--- src/rtl/wb_trace_pkg.sv ---
// Shared types and frame layout for the writeback commit-trace UART transmitter.
package wb_trace_pkg;

  typedef enum logic [1:0] {
    IDLE,
    LOAD,
    SEND
  } state_t;

  localparam int FRAME_BYTES = 10;
  localparam int ENTRY_W     = 69;
  localparam int UART_BITS   = 10;
  localparam int IDX_W       = $clog2(FRAME_BYTES);

  localparam int BYTE_SYNC   = 0;
  localparam int BYTE_PC0    = 1;
  localparam int BYTE_ADDR   = 5;
  localparam int BYTE_WDATA0 = 6;
  localparam int BYTE_LAST   = FRAME_BYTES - 1;

  typedef struct packed {
    logic [31:0] pc;
    logic [4:0]  addr;
    logic [31:0] wdata;
  } entry_t;

  typedef logic [FRAME_BYTES-1:0][7:0] frame_t;

  // Multi-byte fields go out most significant byte first.
  function automatic frame_t build_frame(input entry_t e, input logic [7:0] sync);
    frame_t f;
    f                  = '0;
    f[BYTE_SYNC]       = sync;
    f[BYTE_PC0]        = e.pc[31:24];
    f[BYTE_PC0 + 1]    = e.pc[23:16];
    f[BYTE_PC0 + 2]    = e.pc[15:8];
    f[BYTE_PC0 + 3]    = e.pc[7:0];
    f[BYTE_ADDR]       = {3'b000, e.addr};
    f[BYTE_WDATA0]     = e.wdata[31:24];
    f[BYTE_WDATA0 + 1] = e.wdata[23:16];
    f[BYTE_WDATA0 + 2] = e.wdata[15:8];
    f[BYTE_WDATA0 + 3] = e.wdata[7:0];
    return f;
  endfunction

endpackage

--- src/rtl/wb_trace_tx_uart.sv ---
// UART 8N1 byte transmitter; a new start is accepted while idle or in the
// final stop-bit cycle so consecutive bytes leave with no gap.
module uart_tx_byte
  import wb_trace_pkg::*;
#(
  parameter int CLKS_PER_BIT = 868
) (
  input  logic       clk,
  input  logic       reset,
  input  logic       start,
  input  logic [7:0] data,
  output logic       tx,
  output logic       done,
  output logic       ready
);

  localparam int CNT_W = $clog2(CLKS_PER_BIT);

  logic             active_reg;
  logic [CNT_W-1:0] cnt_reg;
  logic [3:0]       bit_reg;
  logic [8:0]       shift_reg;
  logic             tx_reg;
  logic             bit_end;

  assign bit_end = active_reg && (cnt_reg == CNT_W'(CLKS_PER_BIT - 1));
  assign done    = bit_end && (bit_reg == 4'(UART_BITS - 1));
  assign ready   = !active_reg;
  assign tx      = tx_reg;

  always_ff @(posedge clk or posedge reset) begin
    if (reset) begin
      active_reg <= 1'b0;
      cnt_reg    <= '0;
      bit_reg    <= '0;
      shift_reg  <= '1;
      tx_reg     <= 1'b1;
    end else if (start && (ready || done)) begin
      active_reg <= 1'b1;
      cnt_reg    <= '0;
      bit_reg    <= '0;
      shift_reg  <= {1'b1, data};
      tx_reg     <= 1'b0;
    end else if (done) begin
      active_reg <= 1'b0;
      tx_reg     <= 1'b1;
    end else if (bit_end) begin
      // The stop bit is the 1 pre-loaded above the data, shifted down last.
      cnt_reg    <= '0;
      bit_reg    <= bit_reg + 1'b1;
      tx_reg     <= shift_reg[0];
      shift_reg  <= {1'b1, shift_reg[8:1]};
    end else if (active_reg) begin
      cnt_reg    <= cnt_reg + 1'b1;
    end
  end

endmodule

--- src/rtl/wb_trace_tx.sv ---
// Captures non-r0 writeback commits into a FIFO and sends each as a 10-byte
// UART frame: sync, pc, addr, wdata.
module wb_trace_tx
  import wb_trace_pkg::*;
#(
  parameter int          CLKS_PER_BIT = 868,
  parameter int          FIFO_DEPTH   = 16,
  parameter logic [7:0]  SYNC_BYTE    = 8'hA5
) (
  input  logic                          clk,
  input  logic                          reset,
  input  logic [31:0]                   debug_wb_pc,
  input  logic                          debug_wb_rf_wen,
  input  logic [4:0]                    debug_wb_rf_addr,
  input  logic [31:0]                   debug_wb_rf_wdata,
  output logic                          tx,
  output logic                          busy,
  output logic [$clog2(FIFO_DEPTH):0]   fifo_count,
  output logic                          overflow,
  output logic [15:0]                   drop_count
);

  localparam int PTR_W = $clog2(FIFO_DEPTH);
  localparam int CNT_W = PTR_W + 1;

  entry_t            mem [FIFO_DEPTH];
  logic [PTR_W-1:0]  wr_ptr_reg, rd_ptr_reg;
  logic [CNT_W-1:0]  count_reg, count_next;
  logic              overflow_reg;
  logic [15:0]       drop_reg;

  logic [ENTRY_W-1:0] push_entry;
  logic               push_req, push_ok, drop, pop;

  state_t            state_reg, state_next;
  logic [IDX_W-1:0]  byte_idx_reg, byte_idx_next;
  frame_t            frame_reg;

  logic              uart_start, uart_done, uart_ready;
  logic [7:0]        uart_data;

  assign push_entry = {debug_wb_pc, debug_wb_rf_addr, debug_wb_rf_wdata};
  assign push_req   = debug_wb_rf_wen && (debug_wb_rf_addr != 5'd0);
  // Fullness is judged on the occupancy before any same-cycle pop.
  assign push_ok    = push_req && (count_reg < CNT_W'(FIFO_DEPTH));
  assign drop       = push_req && !push_ok;

  always_comb begin
    count_next = count_reg;
    case ({push_ok, pop})
      2'b10:   count_next = count_reg + 1'b1;
      2'b01:   count_next = count_reg - 1'b1;
      default: count_next = count_reg;
    endcase
  end

  always_ff @(posedge clk) begin
    if (push_ok) mem[wr_ptr_reg] <= entry_t'(push_entry);
  end

  always_ff @(posedge clk or posedge reset) begin
    if (reset) begin
      wr_ptr_reg   <= '0;
      rd_ptr_reg   <= '0;
      count_reg    <= '0;
      overflow_reg <= 1'b0;
      drop_reg     <= '0;
    end else begin
      if (push_ok) wr_ptr_reg <= wr_ptr_reg + 1'b1;
      if (pop)     rd_ptr_reg <= rd_ptr_reg + 1'b1;
      count_reg <= count_next;
      if (drop) begin
        overflow_reg <= 1'b1;
        if (drop_reg != 16'hFFFF) drop_reg <= drop_reg + 1'b1;
      end
    end
  end

  always_comb begin
    state_next    = state_reg;
    byte_idx_next = byte_idx_reg;
    uart_start    = 1'b0;
    pop           = 1'b0;
    case (state_reg)
      IDLE: begin
        if (count_reg != '0) begin
          pop        = 1'b1;
          state_next = LOAD;
        end
      end
      LOAD: begin
        byte_idx_next = '0;
        state_next    = SEND;
      end
      SEND: begin
        // Chaining the next byte on done keeps the bytes of a frame contiguous.
        if (uart_done) begin
          if (byte_idx_reg == IDX_W'(BYTE_LAST)) begin
            state_next = IDLE;
          end else begin
            byte_idx_next = byte_idx_reg + 1'b1;
            uart_start    = 1'b1;
          end
        end else if (uart_ready) begin
          uart_start = 1'b1;
        end
      end
      default: state_next = IDLE;
    endcase
    uart_data = frame_reg[byte_idx_next];
  end

  always_ff @(posedge clk or posedge reset) begin
    if (reset) begin
      state_reg    <= IDLE;
      byte_idx_reg <= '0;
      frame_reg    <= '0;
    end else begin
      state_reg    <= state_next;
      byte_idx_reg <= byte_idx_next;
      if (pop) frame_reg <= build_frame(mem[rd_ptr_reg], SYNC_BYTE);
    end
  end

  uart_tx_byte #(
    .CLKS_PER_BIT(CLKS_PER_BIT)
  ) u_uart (
    .clk   (clk),
    .reset (reset),
    .start (uart_start),
    .data  (uart_data),
    .tx    (tx),
    .done  (uart_done),
    .ready (uart_ready)
  );

  assign busy       = (count_reg != '0) || (state_reg != IDLE);
  assign fifo_count = count_reg;
  assign overflow   = overflow_reg;
  assign drop_count = drop_reg;

endmodule

--- config.mk ---
export PLATFORM = asap7
export DESIGN_NAME = wb_trace_tx
export DESIGN_NICKNAME = d
export VERILOG_FILES = /design/src/rtl/wb_trace_pkg.sv /design/src/rtl/wb_trace_tx_uart.sv /design/src/rtl/wb_trace_tx.sv
export SDC_FILE = /design/constraint.sdc
export NUM_CORES = 1
export LEC_CHECK = 0
export CORE_ASPECT_RATIO = 1.1
export CORE_MARGIN = 0.75
export CORE_UTILIZATION = 30
export CORNER = BC
export DETAILED_ROUTE_END_ITERATION = 6
export DONT_BUFFER_PORTS = 1
export PLACE_DENSITY = 0.47
export SYNTH_ARGS = -nofsm -noshare
export SYNTH_HDL_FRONTEND = slang
export SYNTH_SLANG_ARGS = --single-unit
--- constraint.sdc ---
# times in ps, capacitances in fF
create_clock -name clk -period 410 [get_ports clk]
set_input_delay 41 -clock clk [delete_from_list [all_inputs] [get_ports clk]]
set_output_delay 41 -clock clk [all_outputs]
set_load 3 [all_outputs]
--- asap7_excerpts/config.mk ---
# From asap7/config.mk (excerpt)
# A value set with ?= is a default, which the design's own settings replace.
export DONT_USE_CELLS          = *x1p*_ASAP7* *xp*_ASAP7*
export DONT_USE_CELLS          += SDF* ICG*
export IO_PLACER_H             ?= M4
export IO_PLACER_V             ?= M5
export MIN_ROUTING_LAYER       ?= M2
export MIN_CLK_ROUTING_LAYER   ?= M4
export MAX_ROUTING_LAYER       ?= M7
--- asap7_excerpts/tech.lef ---
# From asap7/lef/asap7_tech_1x_201209.lef (excerpt)
LAYER M2
  TYPE ROUTING ;
  DIRECTION HORIZONTAL ;
  WIDTH 0.018 ;
  PITCH 0.045 0.036 ;
END M2
LAYER M3
  TYPE ROUTING ;
  DIRECTION VERTICAL ;
  PITCH 0.036 ;
  WIDTH 0.018 ;
END M3
LAYER M4
  TYPE ROUTING ;
  DIRECTION HORIZONTAL ;
  PITCH 0.048 ;
  WIDTH 0.024 ;
END M4
LAYER M5
  TYPE ROUTING ;
  DIRECTION VERTICAL ;
  PITCH 0.048 ;
  WIDTH 0.024 ;
END M5
LAYER M6
  TYPE ROUTING ;
  DIRECTION HORIZONTAL ;
  PITCH 0.064 ;
  WIDTH 0.032 ;
END M6
LAYER M7
  TYPE ROUTING ;
  DIRECTION VERTICAL ;
  PITCH 0.064 ;
  WIDTH 0.032 ;
  TYPE ROUTING ;
  DIRECTION VERTICAL ;
END M7
# From asap7/lef/asap7sc7p5t_28_R_1x_220121a.lef (excerpt)
SITE asap7sc7p5t
  CLASS CORE ;
  SIZE 0.054 BY 0.270 ;
END asap7sc7p5t
--- asap7_excerpts/setRC.tcl ---
# From asap7/setRC.tcl (excerpt)
# Resistance in kohm and capacitance in fF, per um of wire. Final timing uses extracted values instead.
set_layer_rc -layer M2 -resistance 4.62311E-02 -capacitance 1.84542E-01
set_layer_rc -layer M3 -resistance 3.63251E-02 -capacitance 1.53955E-01
set_layer_rc -layer M4 -resistance 2.03083E-02 -capacitance 1.89434E-01
set_layer_rc -layer M5 -resistance 1.93005E-02 -capacitance 1.71593E-01
set_layer_rc -layer M6 -resistance 1.18619E-02 -capacitance 1.76146E-01
set_layer_rc -layer M7 -resistance 1.25311E-02 -capacitance 1.47030E-01
set_wire_rc -signal -resistance 3.23151E-02 -capacitance 1.73323E-01
set_wire_rc -clock -resistance 5.13971E-02 -capacitance 1.44549E-01
--- asap7_excerpts/cells.lib ---
/* Parts of the Liberty data used for synthesis and timing (excerpt, values as in the source).
   Cells: for some kinds of gate, the type with the most total area after synthesis of the first
   run. It also covers part of the worst setup path after layout of the first run. Some of that
   path's arcs have their delay table, in full. Further tables are examples, with their first few
   index points only. Units and nominal conditions, the same in each file, are given once.
   Everything else is left out. */
/* asap7/lib/NLDM/asap7sc7p5t_AO_RVT_FF_nldm_211120.lib.gz */
library (asap7sc7p5t_AO_RVT_FF_nldm_211120) {
  delay_model : table_lookup;
  capacitive_load_unit (1,ff);
  leakage_power_unit : "1pW";
  time_unit : "1ps";
  voltage_unit : "1V";
  input_threshold_pct_fall : 50;
  input_threshold_pct_rise : 50;
  nom_temperature : 0;
  nom_voltage : 0.77;
  output_threshold_pct_fall : 50;
  output_threshold_pct_rise : 50;
  slew_lower_threshold_pct_fall : 10;
  slew_lower_threshold_pct_rise : 10;
  slew_upper_threshold_pct_fall : 90;
  slew_upper_threshold_pct_rise : 90;
  operating_conditions (PVT_0P77V_0C) {
    process : 1;
    temperature : 0;
    voltage : 0.77;
  }
  cell (AO21x1_ASAP7_75t_R) {
    area : 0.08748;
    leakage_power () {
      value : 82.0151;
    }
    pin (Y) {
      direction : output;
      function : "(A1 * A2) + (B)";
    }
    pin (A1) {
      direction : input;
      capacitance : 0.620008;
    }
    pin (A2) {
      direction : input;
      capacitance : 0.634173;
    }
    pin (B) {
      direction : input;
      capacitance : 0.634463;
    }
  }
}
/* asap7/lib/NLDM/asap7sc7p5t_INVBUF_RVT_FF_nldm_220122.lib.gz */
library (asap7sc7p5t_INVBUF_RVT_FF_nldm_211120) {
  lu_table_template (delay_template_7x7_x1) {
    variable_1 : input_net_transition;
    variable_2 : total_output_net_capacitance;
  }
  cell (INVx1_ASAP7_75t_R) {
    area : 0.04374;
    pin (Y) {
      direction : output;
      function : "!A";
      timing () {
        related_pin : "A";
        timing_sense : negative_unate;
        timing_type : combinational;
        cell_fall (delay_template_7x7_x1) {
          index_1 ("5, 10, 20, 40, 80, 160, 320");
          index_2 ("0.72, 1.44, 2.88, 5.76, 11.52, 23.04, 46.08");
          values ( \
            "4.69356, 6.37879, 9.72935, 16.3992, 29.7051, 56.2699, 109.458", \
            "5.91043, 7.93671, 11.3697, 17.9746, 31.2557, 57.8164, 110.967", \
            "7.4414, 10.1602, 14.3589, 21.2492, 34.4354, 61.0358, 114.182", \
            "9.35102, 13.0167, 18.6943, 27.2499, 40.9069, 67.4718, 120.526", \
            "11.6061, 16.525, 24.021, 35.6269, 53.035, 80.1167, 133.667", \
            "14.0438, 20.6049, 30.6629, 45.8437, 69.4384, 104.651, 159.314", \
            "15.9662, 24.7547, 38.2493, 58.9832, 90.5531, 137.12, 207.424" \
          );
        }
      }
    }
    pin (A) {
      direction : input;
      capacitance : 0.683716;
    }
  }
}
/* asap7/lib/NLDM/asap7sc7p5t_SIMPLE_RVT_FF_nldm_211120.lib.gz */
library (asap7sc7p5t_SIMPLE_RVT_FF_nldm_250407) {
  lu_table_template (delay_template_7x7) {
    variable_1 : input_net_transition;
    variable_2 : total_output_net_capacitance;
  }
  cell (NOR2x1_ASAP7_75t_R) {
    area : 0.08748;
    cell_leakage_power : 45.8729;
    leakage_power () {
      value : 45.8729;
    }
    pin (Y) {
      direction : output;
      function : "(!A * !B)";
    }
    pin (A) {
      direction : input;
      capacitance : 1.08944;
    }
    pin (B) {
      direction : input;
      capacitance : 1.10419;
    }
  }
  cell (OR3x1_ASAP7_75t_R) {
    area : 0.08748;
    pin (Y) {
      direction : output;
      function : "(A) + (B) + (C)";
      timing () {
        related_pin : "B";
        timing_sense : positive_unate;
        timing_type : combinational;
        cell_fall (delay_template_7x7) {
          index_1 ("5, 10, 20, 40, 80, 160, 320");
          index_2 ("0.72, 1.44, 2.88, 5.76, 11.52, 23.04, 46.08");
          values ( \
            "19.2169, 21.7814, 26.0397, 33.4254, 47.1044, 73.8192, 127.044", \
            "20.2748, 22.8326, 27.0857, 34.4821, 48.1633, 74.8882, 128.115", \
            "22.4748, 25.0305, 29.2927, 36.6892, 50.3726, 77.0935, 130.352", \
            "25.9875, 28.6273, 33.0291, 40.5594, 54.3197, 81.0686, 134.302", \
            "31.447, 34.216, 38.7115, 46.3394, 60.2711, 87.1582, 140.417", \
            "40.3625, 43.3191, 47.9924, 55.8124, 69.782, 96.7108, 150.181", \
            "54.7927, 58.0733, 63.2417, 71.4313, 85.6963, 112.686, 165.906" \
          );
        }
      }
    }
    pin (A) {
      direction : input;
      capacitance : 0.653695;
    }
    pin (B) {
      direction : input;
      capacitance : 0.613187;
    }
    pin (C) {
      direction : input;
      capacitance : 0.646268;
    }
  }
}
/* asap7/lib/NLDM/asap7sc7p5t_SEQ_RVT_FF_nldm_220123.lib */
library (asap7sc7p5t_SEQ_RVT_FF_nldm_220123) {
  power_lut_template (passive_power_template_7x1) {
    variable_1 : input_transition_time;
  }
  cell (DFFHQNx1_ASAP7_75t_R) {
    area : 0.2916;
    leakage_power () {
      value : 150.698;
    }
    pin (QN) {
      direction : output;
      function : "IQN";
    }
    pin (CLK) {
      direction : input;
      capacitance : 0.52201;
      internal_power () {
        when : "(!D * !QN)";
        fall_power (passive_power_template_7x1) {
          index_1 ("5, 10");
          values ( \
            "0.729938, 0.724046" \
          );
        }
      }
    }
    pin (D) {
      direction : input;
      capacitance : 0.62135;
    }
    ff (IQN,IQNN) {
      clocked_on : "CLK";
      next_state : "!D";
    }
  }
}
# [The excerpt's cells in the synthesized netlist of the first run]
[synth_cells_by_type] cell_type="DFFHQNx1" n=1104 total_area_um2=321.926
[synth_cells_by_type] cell_type="AO21x1" n=1405 total_area_um2=122.909
[synth_cells_by_type] cell_type="NOR2x1" n=1259 total_area_um2=110.137
[synth_cells_by_type] cell_type="INVx1" n=475 total_area_um2=20.776
[synth_cells_by_type] cell_type="OR3x1" n=163 total_area_um2=14.259
[synth_cells_by_type] cell_type="types not in the excerpt (33)" n=2213 total_area_um2=245.440
[synth_cells_by_type] cell_type="all cells" n=6619 total_area_um2=835.449

# [Slew, load and delay along the final worst setup path of the first run]
# Extracted parasitics: loads include the wires, and delays are computed at the effective capacitance, not at the whole load.
[layout_launch] kind="register to register" launch_clk_at_ps=77.0
[layout_path_arcs] cell_type="DFFASRHQNx1" pins="CLK -> QN" edge_in_out="rise -> fall" wire_delay_in_ps=0.0 in_slew_ps=13.1 fanout=10 load_cap_fF=13.24 arc_delay_ps=77.2
[layout_path_arcs] cell_type="BUFx6f" pins="A -> Y" edge_in_out="fall -> fall" wire_delay_in_ps=3.0 in_slew_ps=80.1 fanout=12 load_cap_fF=11.06 arc_delay_ps=30.6
[layout_path_arcs] cell_type="BUFx6f" pins="A -> Y" edge_in_out="fall -> fall" wire_delay_in_ps=3.3 in_slew_ps=19.2 fanout=59 load_cap_fF=53.95 arc_delay_ps=21.7
[layout_path_arcs] cell_type="NAND2x1" pins="A -> Y" edge_in_out="fall -> rise" wire_delay_in_ps=43.6 in_slew_ps=140.2 fanout=1 load_cap_fF=0.51 arc_delay_ps=28.2
[layout_path_arcs] cell_type="OA211x2" pins="B -> Y" edge_in_out="rise -> rise" wire_delay_in_ps=0.0 in_slew_ps=28.0 fanout=1 load_cap_fF=0.80 arc_delay_ps=23.2
[layout_path_arcs] cell_type="INVx1" pins="A -> Y" edge_in_out="rise -> fall" wire_delay_in_ps=0.1 in_slew_ps=11.6 fanout=1 load_cap_fF=1.30 arc_delay_ps=7.8
[layout_path_arcs] cell_type="OA211x2" pins="B -> Y" edge_in_out="fall -> fall" wire_delay_in_ps=0.2 in_slew_ps=9.6 fanout=1 load_cap_fF=0.92 arc_delay_ps=26.0
[layout_path_arcs] cell_type="OR3x1" pins="B -> Y" edge_in_out="fall -> fall" wire_delay_in_ps=0.1 in_slew_ps=12.0 fanout=1 load_cap_fF=0.68 arc_delay_ps=20.6
[layout_path_arcs] cell_type="AND3x1" pins="C -> Y" edge_in_out="fall -> fall" wire_delay_in_ps=0.0 in_slew_ps=11.4 fanout=1 load_cap_fF=5.03 arc_delay_ps=23.0
[layout_path_arcs] cell_type="AOI21x1" pins="B -> Y" edge_in_out="fall -> rise" wire_delay_in_ps=2.3 in_slew_ps=30.6 fanout=1 load_cap_fF=0.87 arc_delay_ps=13.7
[layout_capture] arrival_ps=401.6 required_ps=469.7 slack_ps=68.1

==> results of run 1 <==
==> worst max-delay path: cells and delay by family, from the launching register on <==
family	cells	cell delay (ps)
flip-flops	1	77
AND/OR/NAND/NOR	3	72
AO/OA/AOI/OAI	3	63
buffers and inverters	3	60
==> kinds of logic (layout without fill, tap and decap cells) <==
family	after synthesis	in the layout	share of synthesized area (%)
adders and majority gates	2	2	0.04014
xor gates and xnor gates	23	23	0.4415
AOI/OAI and AO/OA	2120	2120	24.51
buffers and inverters	1050	1196	7.515
DFF	1234	1234	44.43
and+or+nand+nor	2189	2189	23.05
other	1	130	0.005236
==> cell usage after synthesis <==
library cell,count
AO221x1,7
AO32x1,3
AOI211x1,5
XOR2x2,3
XNOR2x2,20
FAx1,1
OR5x1,6
NOR2x2,1
INVx4,1
OAI21x1,24
OR3x1,163
NAND2x1,295
INVx2,1
AND4x1,9
INVx1,475
AOI22x1,1
OR5x2,1
OR2x2,31
OAI22x1,8
AND2x2,304
DFFASRHQNx1,130
AND3x1,88
AND5x1,13
OR4x1,18
BUFx3,1
BUFx6f,1
NAND2x2,1
AOI21x1,78
TIEHIx1,1
OA21x2,159
BUFx2,571
AO22x1,1
OA22x2,1
OA211x2,428
AO21x1,1405
MAJx2,1
NOR2x1,1259
DFFHQNx1,1104
==> worst paths after layout <==
kind,start,endpoint,cells past startpoint
worst min register to register,frame_reg[66]$_DFFE_PP0P_,frame_reg[66]$_DFFE_PP0P_,1
worst max-delay path,rd_ptr_reg[0]$_DFFE_PP0P_,frame_reg[42]$_DFFE_PP0P_,9
worst max register to register,rd_ptr_reg[0]$_DFFE_PP0P_,frame_reg[42]$_DFFE_PP0P_,9
worst min-delay path,debug_wb_rf_wdata[31],mem[0][31]$_DFFE_PP_,3
min in group asynchronous,reset,frame_reg[40]$_DFFE_PP0P_,5
max in group asynchronous,reset,u_uart.shift_reg[5]$_DFFE_PP1P_,6
==> stage by stage <==
stage	instances	area, sq um	util (%)
final	7508	906.6	32.74
after global routing	7508	906.6	32.74
after CTS	7508	906.6	32.74
after detailed placement	6989	840.7	30.36
after global placement	6989	840.7	30.36
after floorplan	6748	841.1	-
==> layer usage <==
| layer | up-vias | wire length, um |
|---|---|---|
| M3 | 1891 | 10120 |
| M6 | 0 | 0 |
| M1 | 22120 | - |
| M7 | - | 0 |
| M2 | 32260 | 9539 |
| M5 | 0 | 301 |
| M4 | 200 | 1037 |
==> report_power, final <==
| group | leakage, nW | switching, W | internal, W |
|---|---|---|---|
| registers | 152 | 0.0000170 | 0.00444 |
| logic | 447 | 0.000145 | 0.0000819 |
| clock network | 36.8 | 0.00172 | 0.00254 |
| total | 636 | 0.00188 | 0.00706 |
==> layout make-up <==
cell class	count	share of cell area, %
tie	130	0.6272
clock buffer	103	3.843
sequential	1234	40.94
clock inverter	19	0.2380
inverter	477	2.317
tap	614	1.975
multi-input combinational	4334	44.48
timing repair buffer	597	5.572
==> cell usage in the layout, fill, tap and decap left out, types with 30 or more instances in the layout <==
cell type,instances
TIEHIx1,130
AND3x1,83
DFFASRHQNx1,130
BUFx3,130
OR2x2,30
OR3x1,163
AOI21x1,78
AO21x1,1405
AND2x2,304
OA211x2,428
BUFx2,409
NAND2x1,295
OA21x2,159
NOR2x1,1259
BUFx6f,70
DFFHQNx1,1104
INVx1,471
BUFx24,64
==> results.sh, run 1 <==
export IMPL_outcome="completed"
export IMPL_power_density_mw_per_mm2=9861
export IMPL_clk_latency_ps=82
export IMPL_drcViolationCount=0
export IMPL_cts_root_buf="BUFx16f"
export IMPL_ios=96
export IMPL_via_count=56470
export IMPL_gp_congestion=0.5439
export IMPL_cp_slowest_cell="DFFASRHQNx1"
export IMPL_grt_pass1_vias=49890
export IMPL_dp_hpwl_um=12880
export IMPL_synth_top_area_share_pct=38.53
export IMPL_grt_overflow=0
export IMPL_die_height_um=56.85
export IMPL_port_buffers=0
export IMPL_worst_pin_slew_ps=185.3
export IMPL_layout_min_cycle_time_ps=341.9
export IMPL_setup_viol=0
export IMPL_hold_ws_ps=16.55
export IMPL_synthToLayoutAreaGrowth_pct=8.522
export IMPL_critPathKind="flip-flop to flip-flop"
export IMPL_ff2ff_setup_slack_ps=68
export IMPL_max_slew_margin_pct=42.09
export IMPL_ys_types=38
export IMPL_start_util_pct=30.17
export IMPL_numCtsBuffers=69
export IMPL_endpoint_kind="flip-flop"
export IMPL_viasPerCell=7.521
export IMPL_num_rows=204
export IMPL_hold_path_class="input port to flip-flop"
export IMPL_cts_clk_slew_worst_paths_ps=15
export IMPL_final_setup_tns_ps=0
export IMPL_ys_seq_elements=1234
export IMPL_leakagePower_nw=635.8
export IMPL_syn_cell_area_sq_um=835.4
export IMPL_p_total_w=0.008940
export IMPL_final_seq_area_sq_um=371.2
export IMPL_detail_route_iter0_violations=1188
export IMPL_cp_required_ps=470
export IMPL_finalCritPeriodShare_pct=83.40
export IMPL_post_drt_wl_per_cell_um=2.797
export IMPL_wirelength_um=21000
export IMPL_detail_route_antenna_nets=0
export IMPL_multi_input_area_sq_um=403.3
export IMPL_clock_skew_ps=11.22
export IMPL_cts_hold_buf=397
export IMPL_dieArea_sq_mm=0.002946
export IMPL_pre_cts_ws_ps=80.91
export IMPL_hold_viol=0
export IMPL_slew_viol_final=0
export IMPL_nNetsFinal=6916
export IMPL_critPathMaxFanout=59
export IMPL_top_usage_layer="M2"
export IMPL_diodes=0
export IMPL_drv_cap=0
export IMPL_cts_max_level=3
export IMPL_syn_avg_cell_area_sq_um=0.1262
export IMPL_worst_slack_ps=68.07
export IMPL_synth_seq_area_share_pct=44.43
export IMPL_n_fill_cell=12900
export IMPL_core_sq_mm=0.002769
export IMPL_grt_pass1_wl_um=30610
export IMPL_grtUsagem2_pct=21.30
export IMPL_largest_reg_flops=1104
export IMPL_detail_route_first_pass_iterations=4
export IMPL_synth_area_leaders="DFFHQNx1 39%, AO21x1 15%, NOR2x1 13%"
export IMPL_ys_warn_count=1
export IMPL_cts_buffer_depth=3
export IMPL_grt_util_m4_pct=1.134
export IMPL_yosysTopAreaCell="DFFHQNx1"
export IMPL_synth_cells=6619
export IMPL_fmax_mhz=2925
export IMPL_crit_chain="BUFx6f > BUFx6f > NAND2x1 > OA211x2 > INVx1 > OA211x2 > OR3x1 > AND3x1 > AOI21x1"
export IMPL_cts_sinks=1234
export IMPL_die_w_um=51.82
export IMPL_grtUsageTotal_pct=8.350
export IMPL_grt_max_degree=70
export IMPL_cp_arrival_ps=402
export IMPL_cts_tree="done"
export IMPL_cpPeakStageDelay_ps=77
export IMPL_drive_gt1_share_pct=24.53
export IMPL_startpoint_type="flip-flop"
export IMPL_cts_setup_buffers=0
export IMPL_peakVddDrop_mv=4.337
export IMPL_grtUsagem3_pct=17.05
export IMPL_post_cts_resize_count=0
export IMPL_grt_setup_unrepaired="no"
Note: power is estimated with default switching activity, not from simulation.
==> run 2: changes to the inputs <==
Clock period 410 ps to 330 ps, I/O delays scaled along.
==> results.sh, run 2 (synthesis gave the netlist of run 1 again) <==
export IMPL_multi_input_area_sq_um=403.3
export IMPL_mostFrequentLayoutCells="1405 x AO21x1, 1259 x NOR2x1, 1104 x DFFHQNx1"
export IMPL_fmax_mhz=3111
export IMPL_cts_root_buf="BUFx16f"
export IMPL_layout_min_cycle_time_ps=321.5
export IMPL_final_common_cell="AO21x1"
export IMPL_gp_congestion=0.5518
export IMPL_hold_path_class="input port to asynchronous set/reset pin"
export IMPL_diodes=0
export IMPL_crit_chain="BUFx6f > BUFx6f > NAND2x1 > OA211x2 > INVx1 > OA211x2 > OR3x1 > AND3x1 > AOI21x1"
export IMPL_num_rows=204
export IMPL_cts_max_level=3
export IMPL_cp_required_ps=391
export IMPL_wl_m2_um=9364
export IMPL_dp_hpwl_um=12980
export IMPL_post_drt_wl_per_cell_um=2.736
export IMPL_cp_arrival_ps=383
export IMPL_worst_pin_slew_ps=209.9
export IMPL_max_slew_margin_pct=34.40
export IMPL_endpoint_kind="flip-flop"
export IMPL_p_clk_share_pct=47.9
export IMPL_critPathMaxFanout=63
export IMPL_wl_m4_um=1024
export IMPL_leakagePower_nw=649.8
export IMPL_cpPeakStageDelay_ps=44
export IMPL_final_seq_area_sq_um=371.2
export IMPL_critPathKind="flip-flop to flip-flop"
export IMPL_die_height_um=56.85
export IMPL_hold_ws_ps=17.70
export IMPL_cts_clk_slew_worst_paths_ps=19
export IMPL_final_setup_tns_ps=0
export IMPL_via_count=56470
export IMPL_viasPerCell=7.434
export IMPL_nNetsFinal=7000
export IMPL_pwr_share_comb_pct=2.4
export IMPL_finalInstanceArea_sq_um=915.8
export IMPL_ios=96
export IMPL_peakVddDrop_mv=6.363
export IMPL_drcViolationCount=0
export IMPL_wirelength_um=20780
export IMPL_setup_viol=0
export IMPL_netSwitchingPower_w=0.002336
export IMPL_port_buffers=0
export IMPL_core_sq_mm=0.002769
export IMPL_dr_wl_m3_um=10110
export IMPL_largest_reg_flops=1104
export IMPL_slew_viol_final=0
export IMPL_finalCritPeriodShare_pct=97.41
export IMPL_grt_overflow=0
export IMPL_grt_setup_unrepaired="no"
export IMPL_grt_pass1_wl_um=30340
export IMPL_clk_latency_ps=79
export IMPL_detail_route_first_pass_iterations=6
export IMPL_start_util_pct=30.17
export IMPL_dieArea_sq_mm=0.002946
export IMPL_drive_gt1_share_pct=25.48
export IMPL_cts_buffer_depth=3
export IMPL_die_w_um=51.82
export IMPL_dpl_cell_area_sq_um=847.3
export IMPL_fin_util_pct=33.07
export IMPL_n_fill_cell=12790
export IMPL_cts_setup_buffers=0
export IMPL_grt_pass1_vias=50170
export IMPL_intPower_w=0.008805
export IMPL_cts_tree="done"
export IMPL_grtUsageTotal_pct=8.264
export IMPL_power_density_mw_per_mm2=12170
export IMPL_cts_sinks=1234
export IMPL_outcome="completed"
export IMPL_startpoint_type="flip-flop"
export IMPL_detail_route_antenna_nets=0
export IMPL_netSwitchingFraction_pct=20.97
export IMPL_detail_route_iter0_violations=1151
export IMPL_grt_max_degree=72
export IMPL_numCtsBuffers=69
export IMPL_drv_cap=0
export IMPL_synthToLayoutAreaGrowth_pct=9.618
export IMPL_hold_viol=0
export IMPL_p_total_w=0.01114
export IMPL_seq_power_share_pct=49.7
export IMPL_clock_skew_ps=9.181
export IMPL_cp_slowest_cell="DFFASRHQNx1"
## run 2: final timing paths
check | slack, ps | startpoint | cells past startpoint | endpoint
hold / removal | 18 | reset | 6 | frame_reg[38]$_DFFE_PP0P_
hold reg to reg | 40 | frame_reg[37]$_DFFE_PP0P_ | 1 | frame_reg[37]$_DFFE_PP0P_
setup / recovery | 9 | rd_ptr_reg[0]$_DFFE_PP0P_ | 9 | frame_reg[9]$_DFFE_PP0P_
max in group asynchronous | 221 | reset | 6 | frame_reg[20]$_DFFE_PP0P_
setup reg to reg | 9 | rd_ptr_reg[0]$_DFFE_PP0P_ | 9 | frame_reg[9]$_DFFE_PP0P_
min in group clk | 19 | debug_wb_rf_addr[0] | 4 | mem[8][32]$_DFFE_PP_
## run 2: power groups by stage
stage          logic (W)  clock network, W  registers [W]
2_1_floorplan   0.000151                 0        0.00573
3_3_place_gp    0.000106                 0        0.00573
3_5_place_dp    0.000107                 0        0.00573
4_1_cts         0.000275           0.00541        0.00554
5_1_grt         0.000287           0.00558        0.00553
6_report        0.000271           0.00534        0.00553
## run 2: worst max-delay path: cells and delay by family (launching register included)
kind                   cells  cell delay (ps)
and+or+nand+nor            3               74
buffers and inverters      3               54
AOI/OAI and AO/OA          3               62
DFF                        1               44
## run 2: final cells by class
cell class,count,area share (%)
tie cells,130,0.6209
clock buffers,108,3.867
clock inverters,18,0.2500
flip-flops and latches,1234,40.53
multi-input cells,4334,44.04
repair buffers,681,6.438
inverters,477,2.296
well taps,614,1.955
## run 2: layer usage
metal / GRT usage (%) / up-vias / share of wire [%]
M1: - / 22290 / -
M2: 20.94 / 32020 / 45
M3: 16.98 / 1948 / 49
M4: 1.179 / 205 / 4.9
M5: 0.9299 / 0 / 1.4
M6: 0 / 0 / 0
M7: 0 / - / 0
## run 2: stage by stage
| step | std cells | setup slack (ps) |
|---|---|---|
| 4_1_cts | 7596 | 9.068 |
| 5_1_grt | 7596 | 6.392 |
| 2_1_floorplan | 6748 | 42.90 |
| 3_3_place_gp | 7048 | 19.54 |
| 6_report | 7596 | 8.539 |
| 3_5_place_dp | 7048 | 15.89 |
## run 2: timing repair
action,4_1_cts,5_1_grt
endpoints found under the hold margin,1174,0
hold buffers,422,0
resized for setup,0,1
endpoints found under the setup margin,0,1
